**src/rtl/serial_adder.sv**
```systemverilog
// Multi-cycle adder: STEP bits per clock, LSB first, one carry flop between slices.
// Define SERIAL_ADDER_SUB_EN to add the i_sub port (A-B via inverted B and carry-in of 1).
module serial_adder #(
  parameter int WIDTH = 8,
  parameter int STEP  = 1
) (
  input  logic             i_clk,
  input  logic             i_rst,
  input  logic             i_start,
  input  logic [WIDTH-1:0] i_a,
  input  logic [WIDTH-1:0] i_b,
  input  logic             i_carry,
`ifdef SERIAL_ADDER_SUB_EN
  input  logic             i_sub,
`endif
  output logic             o_busy,
  output logic             o_done,
  output logic [WIDTH-1:0] o_sum,
  output logic             o_carry
);

  // state | meaning
  // IDLE  | waiting for i_start; result registers hold the last result
  // ADD   | one STEP-bit slice per edge, N edges in total
  // DONE  | result valid, o_done high for this cycle only

  localparam int N  = WIDTH / STEP;
  localparam int CW = $clog2(N + 1);

  if (WIDTH < 2 || STEP < 1 || (WIDTH % STEP) != 0) begin : g_param_check
    $error("serial_adder: WIDTH must be >= 2 and a multiple of STEP");
  end

  typedef enum logic [1:0] {S_IDLE, S_ADD, S_DONE} state_t;

  state_t           state_q;
  logic [WIDTH-1:0] a_q, b_q, sum_q, sum_d;
  logic [CW-1:0]    cnt_q;
  logic             carry_q, cout_q, busy_q, done_q;
  logic [STEP:0]    slice;
  logic [WIDTH-1:0] slice_ext;
  logic [WIDTH-1:0] b_start;
  logic             cin_start;

`ifdef SERIAL_ADDER_SUB_EN
  assign b_start   = i_sub ? ~i_b : i_b;
  assign cin_start = i_sub | i_carry;
`else
  assign b_start   = i_b;
  assign cin_start = i_carry;
`endif

  assign slice     = {1'b0, a_q[STEP-1:0]} + {1'b0, b_q[STEP-1:0]} + {{STEP{1'b0}}, carry_q};
  assign slice_ext = WIDTH'(slice[STEP-1:0]);
  // Each slice enters at the MSB end; after N steps the first slice sits at bit 0.
  assign sum_d     = (sum_q >> STEP) | (slice_ext << (WIDTH - STEP));

  always_ff @(posedge i_clk or posedge i_rst) begin
    if (i_rst) begin
      state_q <= S_IDLE;
      a_q     <= '0;
      b_q     <= '0;
      sum_q   <= '0;
      cnt_q   <= '0;
      carry_q <= 1'b0;
      cout_q  <= 1'b0;
      busy_q  <= 1'b0;
      done_q  <= 1'b0;
    end else begin
      case (state_q)
        S_IDLE: begin
          done_q <= 1'b0;
          if (i_start) begin
            a_q     <= i_a;
            b_q     <= b_start;
            carry_q <= cin_start;
            cnt_q   <= '0;
            busy_q  <= 1'b1;
            state_q <= S_ADD;
          end
        end
        S_ADD: begin
          a_q     <= a_q >> STEP;
          b_q     <= b_q >> STEP;
          carry_q <= slice[STEP];
          cout_q  <= slice[STEP];
          sum_q   <= sum_d;
          cnt_q   <= cnt_q + CW'(1);
          if (cnt_q == CW'(N - 1)) begin
            busy_q  <= 1'b0;
            done_q  <= 1'b1;
            state_q <= S_DONE;
          end
        end
        S_DONE: begin
          done_q  <= 1'b0;
          state_q <= S_IDLE;
        end
        default: begin
          busy_q  <= 1'b0;
          done_q  <= 1'b0;
          state_q <= S_IDLE;
        end
      endcase
    end
  end

  assign o_busy  = busy_q;
  assign o_done  = done_q;
  assign o_sum   = sum_q;
  assign o_carry = cout_q;

endmodule

```
**config.mk**
```make
export PLATFORM = asap7
export DESIGN_NAME = serial_adder
export DESIGN_NICKNAME = d
export VERILOG_FILES = /design/src/rtl/serial_adder.sv
export SDC_FILE = /design/constraint.sdc
export NUM_CORES = 1
export LEC_CHECK = 0
export ABC_AREA = 1
export BUFFER_PORTS_ARGS = -buffer_cell BUFx2_ASAP7_75t_R
export CORE_ASPECT_RATIO = 1.75
export CORE_MARGIN = 1.2
export CORE_UTILIZATION = 54
export CORNER = WC
export DETAILED_ROUTE_END_ITERATION = 10
export PLACE_DENSITY = 0.8
export SLEW_MARGIN = 20
export SYNTH_ARGS = -nofsm -noshare
export SYNTH_HDL_FRONTEND = slang
export SYNTH_SLANG_ARGS = --single-unit
```
**constraint.sdc**
```tcl
# times in ps, capacitances in fF
create_clock -name i_clk -period 640 [get_ports i_clk]
set_clock_uncertainty 5 [all_clocks]
set_input_delay 96 -clock i_clk [delete_from_list [all_inputs] [get_ports i_clk]]
set_output_delay 96 -clock i_clk [all_outputs]
set_load 2 [all_outputs]
```
**asap7_excerpts/config.mk**
```make
# From asap7/config.mk (excerpt)
# The design's config.mk overrides what is set with ?=.
export DONT_USE_CELLS          = *x1p*_ASAP7* *xp*_ASAP7*
export DONT_USE_CELLS          += SDF* ICG*
export IO_PLACER_H             ?= M4
export IO_PLACER_V             ?= M5
export MIN_ROUTING_LAYER       ?= M2
export MIN_CLK_ROUTING_LAYER   ?= M4
export MAX_ROUTING_LAYER       ?= M7
```
**asap7_excerpts/tech.lef**
```lef
# From asap7/lef/asap7_tech_1x_201209.lef (excerpt)
LAYER M1
  TYPE ROUTING ;
  DIRECTION VERTICAL ;
  PITCH 0.036 ;
  WIDTH 0.018 ;
END M1
LAYER M2
  TYPE ROUTING ;
  DIRECTION HORIZONTAL ;
  WIDTH 0.018 ;
  PITCH 0.045 0.036 ;
END M2
LAYER M3
  TYPE ROUTING ;
  DIRECTION VERTICAL ;
  PITCH 0.036 ;
  WIDTH 0.018 ;
END M3
LAYER M4
  TYPE ROUTING ;
  DIRECTION HORIZONTAL ;
  PITCH 0.048 ;
  WIDTH 0.024 ;
END M4
LAYER M5
  TYPE ROUTING ;
  DIRECTION VERTICAL ;
  PITCH 0.048 ;
  WIDTH 0.024 ;
END M5
LAYER M6
  TYPE ROUTING ;
  DIRECTION HORIZONTAL ;
  PITCH 0.064 ;
  WIDTH 0.032 ;
END M6
LAYER M7
  TYPE ROUTING ;
  DIRECTION VERTICAL ;
  PITCH 0.064 ;
  WIDTH 0.032 ;
  TYPE ROUTING ;
  DIRECTION VERTICAL ;
END M7
# From asap7/lef/asap7sc7p5t_28_R_1x_220121a.lef (excerpt)
SITE asap7sc7p5t
  CLASS CORE ;
  SIZE 0.054 BY 0.270 ;
END asap7sc7p5t
```
**asap7_excerpts/setRC.tcl**
```tcl
# From asap7/setRC.tcl (excerpt)
# kohm/um and fF/um, for estimates until the routed wires are extracted.
set_layer_rc -layer M2 -resistance 4.62311E-02 -capacitance 1.84542E-01
set_layer_rc -layer M3 -resistance 3.63251E-02 -capacitance 1.53955E-01
set_layer_rc -layer M4 -resistance 2.03083E-02 -capacitance 1.89434E-01
set_layer_rc -layer M5 -resistance 1.93005E-02 -capacitance 1.71593E-01
set_layer_rc -layer M6 -resistance 1.18619E-02 -capacitance 1.76146E-01
set_layer_rc -layer M7 -resistance 1.25311E-02 -capacitance 1.47030E-01
set_wire_rc -signal -resistance 3.23151E-02 -capacitance 1.73323E-01
set_wire_rc -clock -resistance 5.13971E-02 -capacitance 1.44549E-01
```
**asap7_excerpts/cells.lib**
```liberty
/* Parts of the Liberty data used for synthesis and timing (excerpt, values as in the source). It
   holds, for a selection of cell families, the type with the most instances after synthesis of the
   first run. Some cells of the worst setup path after synthesis of the first run are included. Some
   of that path's arcs have their delay table, with only the index points near the path's slews and
   loads. Where several tables fit an arc's edges, the slowest sets its delay; tables that set no
   delay on this path are left out. Units and nominal conditions, the same in each file, are given
   once. Everything else is left out. */
/* asap7/lib/NLDM/asap7sc7p5t_AO_RVT_SS_nldm_211120.lib.gz */
library (asap7sc7p5t_AO_RVT_SS_nldm_211120) {
  delay_model : table_lookup;
  capacitive_load_unit (1,ff);
  leakage_power_unit : "1pW";
  time_unit : "1ps";
  voltage_unit : "1V";
  nom_temperature : 100;
  nom_voltage : 0.63;
  operating_conditions (PVT_0P63V_100C) {
    process : 1;
    temperature : 100;
    voltage : 0.63;
  }
  lu_table_template (delay_template_7x7_x1) {
    variable_1 : input_net_transition;
    variable_2 : total_output_net_capacitance;
  }
  cell (AOI21x1_ASAP7_75t_R) {
    area : 0.11664;
    pin (Y) {
      direction : output;
      function : "(!A1 * !B) + (!A2 * !B)";
      timing () {
        related_pin : "B";
        timing_sense : negative_unate;
        timing_type : combinational;
        when : "(A1 * !A2)";
        cell_rise (delay_template_7x7_x1) {
          index_1 ("10, 20");
          index_2 ("0.36, 0.72");
          values ( \
            "14.0341, 16.4854", \
            "17.0664, 19.4792" \
          );
        }
      }
    }
    pin (A1) {
      direction : input;
      capacitance : 1.02945;
    }
    pin (A2) {
      direction : input;
      capacitance : 0.885352;
    }
    pin (B) {
      direction : input;
      capacitance : 1.06635;
    }
  }
}
/* asap7/lib/NLDM/asap7sc7p5t_INVBUF_RVT_SS_nldm_220122.lib.gz */
library (asap7sc7p5t_INVBUF_RVT_SS_nldm_211120) {
  lu_table_template (delay_template_7x7_x1) {
    variable_1 : input_net_transition;
    variable_2 : total_output_net_capacitance;
  }
  cell (BUFx3_ASAP7_75t_R) {
    area : 0.08748;
    pin (Y) {
      direction : output;
      function : "A";
      timing () {
        related_pin : "A";
        timing_sense : positive_unate;
        timing_type : combinational;
        cell_fall (delay_template_7x7_x1) {
          index_1 ("40, 80, 160");
          index_2 ("1.44, 2.88, 5.76");
          values ( \
            "37.0392, 40.4033, 46.0787", \
            "47.6339, 51.3206, 57.2445", \
            "61.529, 65.5229, 72.0153" \
          );
        }
      }
    }
    pin (A) {
      direction : input;
      capacitance : 0.587707;
    }
  }
  cell (INVx1_ASAP7_75t_R) {
    area : 0.04374;
    leakage_power () {
      value : 707.158;
    }
    pin (Y) {
      direction : output;
      function : "!A";
    }
    pin (A) {
      direction : input;
      capacitance : 0.578766;
    }
  }
  cell (INVx2_ASAP7_75t_R) {
    area : 0.05832;
    pin (Y) {
      direction : output;
      function : "!A";
      timing () {
        related_pin : "A";
        timing_sense : negative_unate;
        timing_type : combinational;
        cell_rise (delay_template_7x7_x1) {
          index_1 ("40, 80");
          index_2 ("1.44, 2.88");
          values ( \
            "19.1038, 26.0429", \
            "25.2373, 34.8508" \
          );
        }
      }
    }
    pin (A) {
      direction : input;
      capacitance : 1.10936;
    }
  }
}
/* asap7/lib/NLDM/asap7sc7p5t_OA_RVT_SS_nldm_211120.lib.gz */
library (asap7sc7p5t_OA_RVT_SS_nldm_211120) {
  lu_table_template (delay_template_7x7_x1) {
    variable_1 : input_net_transition;
    variable_2 : total_output_net_capacitance;
  }
  cell (OAI21x1_ASAP7_75t_R) {
    area : 0.11664;
    pin (Y) {
      direction : output;
      function : "(!A1 * !A2) + (!B)";
      timing () {
        related_pin : "A2";
        timing_sense : negative_unate;
        timing_type : combinational;
        cell_fall (delay_template_7x7_x1) {
          index_1 ("20, 40");
          index_2 ("2.88, 5.76");
          values ( \
            "24.5321, 37.1609", \
            "29.7873, 42.5537" \
          );
        }
      }
    }
    pin (A1) {
      direction : input;
      capacitance : 1.02824;
    }
    pin (A2) {
      direction : input;
      capacitance : 0.874367;
    }
    pin (B) {
      direction : input;
      capacitance : 1.16756;
    }
  }
}
/* asap7/lib/NLDM/asap7sc7p5t_SEQ_RVT_SS_nldm_220123.lib */
library (asap7sc7p5t_SEQ_RVT_SS_nldm_220123) {
  lu_table_template (delay_template_7x7) {
    variable_1 : input_net_transition;
    variable_2 : total_output_net_capacitance;
  }
  cell (DFFASRHQNx1_ASAP7_75t_R) {
    area : 0.37908;
    leakage_power () {
      value : 4004.39;
    }
    pin (QN) {
      direction : output;
      function : "IQN";
      timing () {
        related_pin : "CLK";
        timing_sense : non_unate;
        timing_type : rising_edge;
        cell_fall (delay_template_7x7) {
          index_1 ("5, 10");
          index_2 ("0.72, 1.44, 2.88, 5.76");
          values ( \
            "80.3453, 89.6984, 103.894, 124.444", \
            "82.1774, 91.5516, 105.75, 126.286" \
          );
        }
      }
    }
    pin (CLK) {
      direction : input;
      capacitance : 0.433982;
    }
    pin (D) {
      direction : input;
      capacitance : 0.527811;
    }
    pin (RESETN) {
      direction : input;
      capacitance : 0.704025;
    }
    pin (SETN) {
      direction : input;
      capacitance : 1.02641;
    }
    ff (IQN,IQNN) {
      clear : "!SETN";
      clocked_on : "CLK";
      next_state : "!D";
      preset : "!RESETN";
    }
  }
}
/* asap7/lib/NLDM/asap7sc7p5t_SIMPLE_RVT_SS_nldm_211120.lib.gz */
library (asap7sc7p5t_SIMPLE_RVT_SS_nldm_211120) {
  lu_table_template (delay_template_7x7_x1) {
    variable_1 : input_net_transition;
    variable_2 : total_output_net_capacitance;
  }
  cell (AND2x2_ASAP7_75t_R) {
    area : 0.08748;
    pin (Y) {
      direction : output;
      function : "(A * B)";
      timing () {
        related_pin : "B";
        timing_sense : positive_unate;
        timing_type : combinational;
        cell_fall (delay_template_7x7_x1) {
          index_1 ("20, 40");
          index_2 ("1.44, 2.88");
          values ( \
            "33.7086, 38.4094", \
            "40.9098, 45.5245" \
          );
        }
      }
    }
    pin (A) {
      direction : input;
      capacitance : 0.447496;
    }
    pin (B) {
      direction : input;
      capacitance : 0.490388;
    }
  }
  cell (NAND2x1_ASAP7_75t_R) {
    area : 0.08748;
    leakage_power () {
      value : 1019.9;
    }
    pin (Y) {
      direction : output;
      function : "(!A) + (!B)";
    }
    pin (A) {
      direction : input;
      capacitance : 0.924899;
    }
    pin (B) {
      direction : input;
      capacitance : 0.924444;
    }
  }
  cell (NOR2x1_ASAP7_75t_R) {
    area : 0.08748;
    leakage_power () {
      value : 1352.53;
    }
    pin (Y) {
      direction : output;
      function : "(!A * !B)";
    }
    pin (A) {
      direction : input;
      capacitance : 0.940205;
    }
    pin (B) {
      direction : input;
      capacitance : 0.955654;
    }
  }
}
```
## Use of the excerpt's cells after synthesis of the first run

Cells by type:

| cell type | count | total area (um^2) |
|---|---|---|
| NOR2x1 | 46 | 4.024 |
| DFFASRHQNx1 | 34 | 12.889 |
| NAND2x1 | 22 | 1.925 |
| INVx1 | 21 | 0.919 |
| AOI21x1 | 17 | 1.983 |
| AND2x2 | 15 | 1.312 |
| OAI21x1 | 5 | 0.583 |
| BUFx3 | 4 | 0.350 |
| INVx2 | 1 | 0.058 |
| other types (11) | 23 | 2.420 |
| all cells | 188 | 26.463 |

## Cell delays on the worst setup path before layout of the first run

Ideal clock, no wire load.

| launch | value |
|---|---|
| path kind | flip-flop to flip-flop |
| launch clock arrival | 0.0 ps |

Arc by arc:

| cell type | arc | edges | slew at the input (ps) | load capacitance (fF) | arc delay (ps) | output arrival (ps) |
|---|---|---|---|---|---|---|
| DFFASRHQNx1 | CLK to QN | rise to fall | 0.0 | 2.72 | 100.5 | 100.5 |
| INVx2 | A to Y | fall to rise | 58.4 | 2.79 | 29.6 | 130.0 |
| OAI21x1 | A2 to Y | rise to fall | 35.1 | 5.11 | 38.3 | 168.4 |
| BUFx3 | A to Y | fall to fall | 67.6 | 4.90 | 52.1 | 220.4 |
| AND2x2 | B to Y | fall to fall | 25.6 | 1.06 | 34.5 | 254.9 |
| AOI21x1 | B to Y | fall to rise | 14.3 | 0.53 | 16.5 | 271.4 |

| at the end point | value |
|---|---|
| arrival | 271.4 ps |
| required time | 598.7 ps |
| path slack | 327.3 ps |

==> results.sh, run 1 <==
export IMPL_dr_wl_m4_um=26
export IMPL_area_growth_syn_to_layout_pct=22.4
export IMPL_power_share_clock=0.127
export IMPL_pre_cts_slack_ps=206
export IMPL_outcome="finished, final reports clean"
export IMPL_drive_above_1_share=0.248
export IMPL_root_buffer="BUFx2"
export IMPL_clock_path_buffers=2
export IMPL_finalHoldViolCount=0
export IMPL_min_period_ps=436
export IMPL_path_class="flip-flop to flip-flop"
export IMPL_ys_seq_area_frac=0.487
export IMPL_dp_hpwl_um=310
export IMPL_cts_buffers_inserted=5
export IMPL_crit_arrival_ps=485
export IMPL_tightest_slew_ps=221
export IMPL_cts_sinks=34
export IMPL_dp_cells=312
export IMPL_cpPeakStageDelay_ps=132
export IMPL_crit_path_top_delay_cell="DFFASRHQNx1"
export IMPL_cp_max_fo=28
export IMPL_ant_nets=0
export IMPL_nNetsFinal=274
export IMPL_p_sw_frac=0.407
export IMPL_vias_per_cell=5.27
export IMPL_clk_latency_ps=77
export IMPL_synth_seq_cells=34
export IMPL_critical_path_top_delay_family="simple AND/OR/NAND/NOR gates"
export IMPL_maxSlewViolCount=0
export IMPL_grt_overflow=0
export IMPL_powerDensity_nw_per_um2=8160
export IMPL_cts_tree="built"
export IMPL_grt_pass1_vias=1738
export IMPL_drc_errors=0
export IMPL_postCtsSetupRepairBufs=0
export IMPL_totalWireLength_um=410
export IMPL_rsz0062_at_grt="no"
export IMPL_drt_iter0_markers=54
export IMPL_fmax_mhz=2290
export IMPL_num_rows=33
export IMPL_wl_per_cell_um=1.28
export IMPL_power_switching_uw=107
export IMPL_netlist_instances=188
export IMPL_cts_htree_levels=2
export IMPL_die_w_um=7.69
export IMPL_cp_start_kind="flip-flop"
export IMPL_cp_num_buf_inv=1
export IMPL_min_path_type="primary input to flip-flop"
export IMPL_p_leak_nw=278
export IMPL_cts_resized_gates=0
export IMPL_avgSynthCellArea_um2=0.141
export IMPL_p_seq_frac=0.366
export IMPL_internal_power_uw=157
export IMPL_core_area_um2=46.7
export IMPL_wl_m2_um=148
export IMPL_dieArea_um2=89.7
export IMPL_instances_no_fill=320
export IMPL_vdd_drop_max_mv=2.97
export IMPL_synth_distinct_cells=20
export IMPL_max_slew_margin=0.309
export IMPL_start_util=0.567
export IMPL_yosysTopAreaCell="DFFASRHQNx1"
export IMPL_postLayoutCoreUtil=0.694
export IMPL_maxCapViolCount=0
export IMPL_diodes=0
export IMPL_vias=1686
export IMPL_grt_use_total=0.0630
export IMPL_fin_ws_ps=204
export IMPL_synth_area_leaders="DFFASRHQNx1 49%, NOR2x1 15%, AOI21x1 7.5%, NAND2x1 7.3%, AND2x2 5.0%"
export IMPL_netlist_area_um2=26.5
export IMPL_cp_cell_sequence="NAND2x2, BUFx2, NAND2x1, AOI21x1"
export IMPL_required_ps=689
export IMPL_dr_pass1_iters=2
export IMPL_grt_start_max_net_pins=35
export IMPL_setup_viol=0
export IMPL_die_y_um=11.7
export IMPL_ctsHoldBuffers=0
export IMPL_pin_count=31
export IMPL_period_share=0.681
export IMPL_setup_tns_ps=0
export IMPL_cp_end_kind="flip-flop"
export IMPL_place_congestion=0.476
export IMPL_io_buffers=30
export IMPL_synth_top_area_frac=0.487
export IMPL_clk_pin_slew_ps=50
export IMPL_yosysWarningCount=1
export IMPL_grt_pass1_wl_um=727
export IMPL_wl_m3_um=209
export IMPL_power_frac_comb=0.508
-- cell families after synthesis --
kind of cell	count (synthesis)	share of synthesized area
DFF	34	0.487
other	1	0.00165
and+or+nand+nor	85	0.283
xor gates and xnor gates	2	0.0121
AOI/OAI and AO/OA	35	0.143
adders and majority gates	1	0.00771
buffers and inverters	30	0.0656
-- path summary, 6_finish.rpt --
check,start,cells past startpoint,to,slack (ps)
hold / removal,i_b[7],3,b_q[7],37
max in group asynchronous,i_rst,2,state_q[1],514
setup / recovery,state_q[1],4,carry_q,204
setup reg to reg,state_q[1],4,carry_q,204
min in group asynchronous,i_rst,2,o_sum[1],61
hold reg to reg,a_q[7],1,a_q[7],80
-- per-stage QoR --
step                area (um2)  hold slack, ps  power, mW
floorplan                 27.9            77.5      0.215
global placement          31.6            80.1      0.232
global route              32.4            31.6      0.277
finish                    32.4            36.8      0.264
detailed placement        31.6            81.5      0.233
CTS                       32.4            35.0      0.267
-- flip-flops by register name, summed over array words and instances (netlist names) --
name     count
a_q          8
b_q          8
carry_q      1
cnt_q        4
o_busy       1
o_carry      1
o_done       1
o_sum        8
state_q      2
-- per-layer routing --
| metal | vias up | part of all wire | global-route usage |
|---|---|---|---|
| M7 | - | 0 | 0 |
| M6 | 0 | 0 | 0 |
| M5 | 0 | 0.061 | 0.0312 |
| M4 | 26 | 0.063 | 0.0283 |
| M3 | 71 | 0.51 | 0.123 |
| M2 | 926 | 0.36 | 0.127 |
| M1 | 663 | - | - |
-- power by group through the flow --
stage | sequential (mW) | clock [mW] | combinational [mW]
2_1_floorplan | 0.0959 | 0 | 0.119
3_3_place_gp | 0.0978 | 0 | 0.134
3_5_place_dp | 0.0981 | 0 | 0.135
4_1_cts | 0.0970 | 0.0339 | 0.136
5_1_grt | 0.0984 | 0.0352 | 0.144
6_report | 0.0967 | 0.0335 | 0.134
-- final cells by class --
cell class                 instances  area, um2
tie                               34       1.49
tap                               66       1.92
multi-input combinational        123       11.8
timing repair buffer              33       2.46
clock inverter                     1     0.0729
inverter                          22      0.991
sequential                        34       12.9
clock buffer                       7      0.773
fill                             275       14.3
-- Yosys cell counts --
library cell and instances:
BUFx6f 1, OA21x2 1, FAx1 1, AO22x2 1, OAI21x1 5, BUFx4f 1
INVx2 1, NAND2x1 22, AND2x2 15, AOI21x1 17, DFFASRHQNx1 34, INVx1 21
NOR2x1 46, AO21x1 11, XOR2x2 2, BUFx2 2, AND3x1 1, NAND2x2 1
TIEHIx1 1, BUFx3 4
-- cells in the final DEF (no fill, tap or decap), types with 5 or more instances in the layout --
cell and count:
NAND2x1 22, AO21x1 11, AOI21x1 17, OAI21x1 5, TIEHIx1 34, INVx1 20, NOR2x1 46, BUFx2 36
AND2x2 15, DFFASRHQNx1 34
-- worst reg2reg max path, stage delays in order (launching register included) --
cell and delay, ps:
DFFASRHQNx1 132, NAND2x2 126, BUFx2 104, NAND2x1 27, AOI21x1 20
Power figures use the tool's default switching activity.
==> inputs of run 2 (changes only) <==
- clock period: 640 -> 430 ps (I/O delays scaled with it)
==> results.sh, run 2 (same netlist as run 1, synthesis figures left out) <==
export IMPL_path_class="flip-flop to flip-flop"
export IMPL_wl_m3_um=220
export IMPL_ant_nets=0
export IMPL_totalWireLength_um=420
export IMPL_drc_errors=0
export IMPL_multi_input_area_um2=11.8
export IMPL_postCtsSetupRepairBufs=0
export IMPL_clk_pin_slew_ps=49
export IMPL_layout_commonest_cell="NOR2x1"
export IMPL_min_period_ps=347
export IMPL_fmax_mhz=2880
export IMPL_cp_start_kind="flip-flop"
export IMPL_vias_per_cell=5.26
export IMPL_area_growth_syn_to_layout_pct=22.3
export IMPL_grt_pass1_wl_um=713
export IMPL_instances_no_fill=321
export IMPL_crit_arrival_ps=389
export IMPL_pin_count=31
export IMPL_setup_tns_ps=0
export IMPL_grt_overflow=0
export IMPL_min_path_type="primary input to flip-flop"
export IMPL_cts_htree_levels=2
export IMPL_p_leak_nw=278
export IMPL_cts_tree="built"
export IMPL_core_area_um2=46.7
export IMPL_start_util=0.567
export IMPL_cp_max_fo=35
export IMPL_die_w_um=7.69
export IMPL_die_y_um=11.7
export IMPL_grt_use_total=0.0622
export IMPL_clk_latency_ps=76
export IMPL_drive_above_1_share=0.251
export IMPL_outcome="finished, final reports clean"
export IMPL_grt_use_m2=0.118
export IMPL_maxCapViolCount=0
export IMPL_power_switching_uw=161
export IMPL_p_seq_frac=0.375
export IMPL_internal_power_uw=223
export IMPL_period_share=0.808
export IMPL_required_ps=472
export IMPL_dp_hpwl_um=316
export IMPL_placed_cell_area_um2=31.8
export IMPL_dp_cells=314
export IMPL_cts_buffers_inserted=5
export IMPL_cts_sinks=34
export IMPL_nNetsFinal=276
export IMPL_grt_start_max_net_pins=36
export IMPL_final_cell_mix="46 x NOR2x1, 38 x BUFx2, 34 x DFFASRHQNx1, 34 x TIEHIx1, 22 x NAND2x1"
export IMPL_rsz0062_at_grt="no"
export IMPL_grt_pass1_vias=1699
export IMPL_clock_path_buffers=2
export IMPL_tightest_slew_ps=224
export IMPL_cp_end_kind="flip-flop"
export IMPL_wl_per_cell_um=1.31
export IMPL_drt_iter0_markers=31
export IMPL_cts_resized_gates=0
export IMPL_finalHoldViolCount=0
export IMPL_ctsHoldBuffers=0
export IMPL_m4_usage=0.0270
export IMPL_dr_pass1_iters=2
export IMPL_whs_ps=5.85
export IMPL_vias=1689
export IMPL_setup_viol=0
export IMPL_maxSlewViolCount=0
export IMPL_busiest_layer="M3"
export IMPL_diodes=0
export IMPL_powerDensity_nw_per_um2=11900
export IMPL_place_congestion=0.473
export IMPL_fillers=265
export IMPL_vdd_drop_max_mv=5.69
export IMPL_dieArea_um2=89.7
export IMPL_wl_m2_um=133
export IMPL_max_slew_margin=0.299
export IMPL_io_buffers=30
export IMPL_root_buffer="BUFx2"
export IMPL_final_area_um2=32.4
export IMPL_p_sw_frac=0.419
export IMPL_regArea_um2=12.9
export IMPL_power_frac_comb=0.532
export IMPL_postLayoutCoreUtil=0.693
export IMPL_num_rows=33
export IMPL_globalRoutem3Util=0.130
export IMPL_power_share_clock=0.093
export IMPL_dr_wl_m4_um=39
## run 2: final timing paths
| kind | slack (ps) | endpoint | startpoint | cells after the start |
|---|---|---|---|---|
| hold / removal | 6 | a_q[7] | i_a[7] | 3 |
| hold reg to reg | 82 | a_q[7] | a_q[7] | 1 |
| min in group asynchronous | 32 | o_sum[3] | i_rst | 2 |
| max in group asynchronous | 333 | o_busy | i_rst | 2 |
| setup / recovery | 83 | b_q[5] | state_q[0] | 5 |
| setup reg to reg | 83 | b_q[5] | state_q[0] | 5 |
## run 2: critical path, stage by stage (launching register included)
cell and delay [ps]:
DFFASRHQNx1 119, INVx2 31, OAI21x1 18, BUFx5 69
AND2x2 50, AOI21x1 19
## run 2: through the flow
step | power, mW | setup slack (ps)
6_report | 0.384 | 82.7
5_1_grt | 0.402 | 69.1
4_1_cts | 0.387 | 84.6
3_5_place_dp | 0.351 | 91.7
3_3_place_gp | 0.349 | 96.7
2_1_floorplan | 0.320 | 117
## run 2: layer usage
layer  share of wire  vias to the layer above
M1                 -                      666
M2              0.32                      917
M3              0.52                       77
M4             0.093                       29
M5             0.062                        0
M6                 0                        0
M7                 0                        -
## run 2: power groups by stage
stage / clock network [mW] / logic (mW) / registers [mW]
after floorplan: 0 / 0.178 / 0.143
after global placement: 0 / 0.203 / 0.146
after detailed placement: 0 / 0.205 / 0.146
after CTS: 0.0368 / 0.206 / 0.144
after global routing: 0.0386 / 0.217 / 0.147
final: 0.0356 / 0.204 / 0.144
## run 2: final cells by class
class,instances,share of cell area
Sequential cell,34,0.398
Multi-Input combinational cell,123,0.365
Timing Repair Buffer,35,0.0847
Tap cell,66,0.0595
Tie cell,34,0.0460
Inverter,22,0.0306
Clock buffer,6,0.0135
Clock inverter,1,0.00270
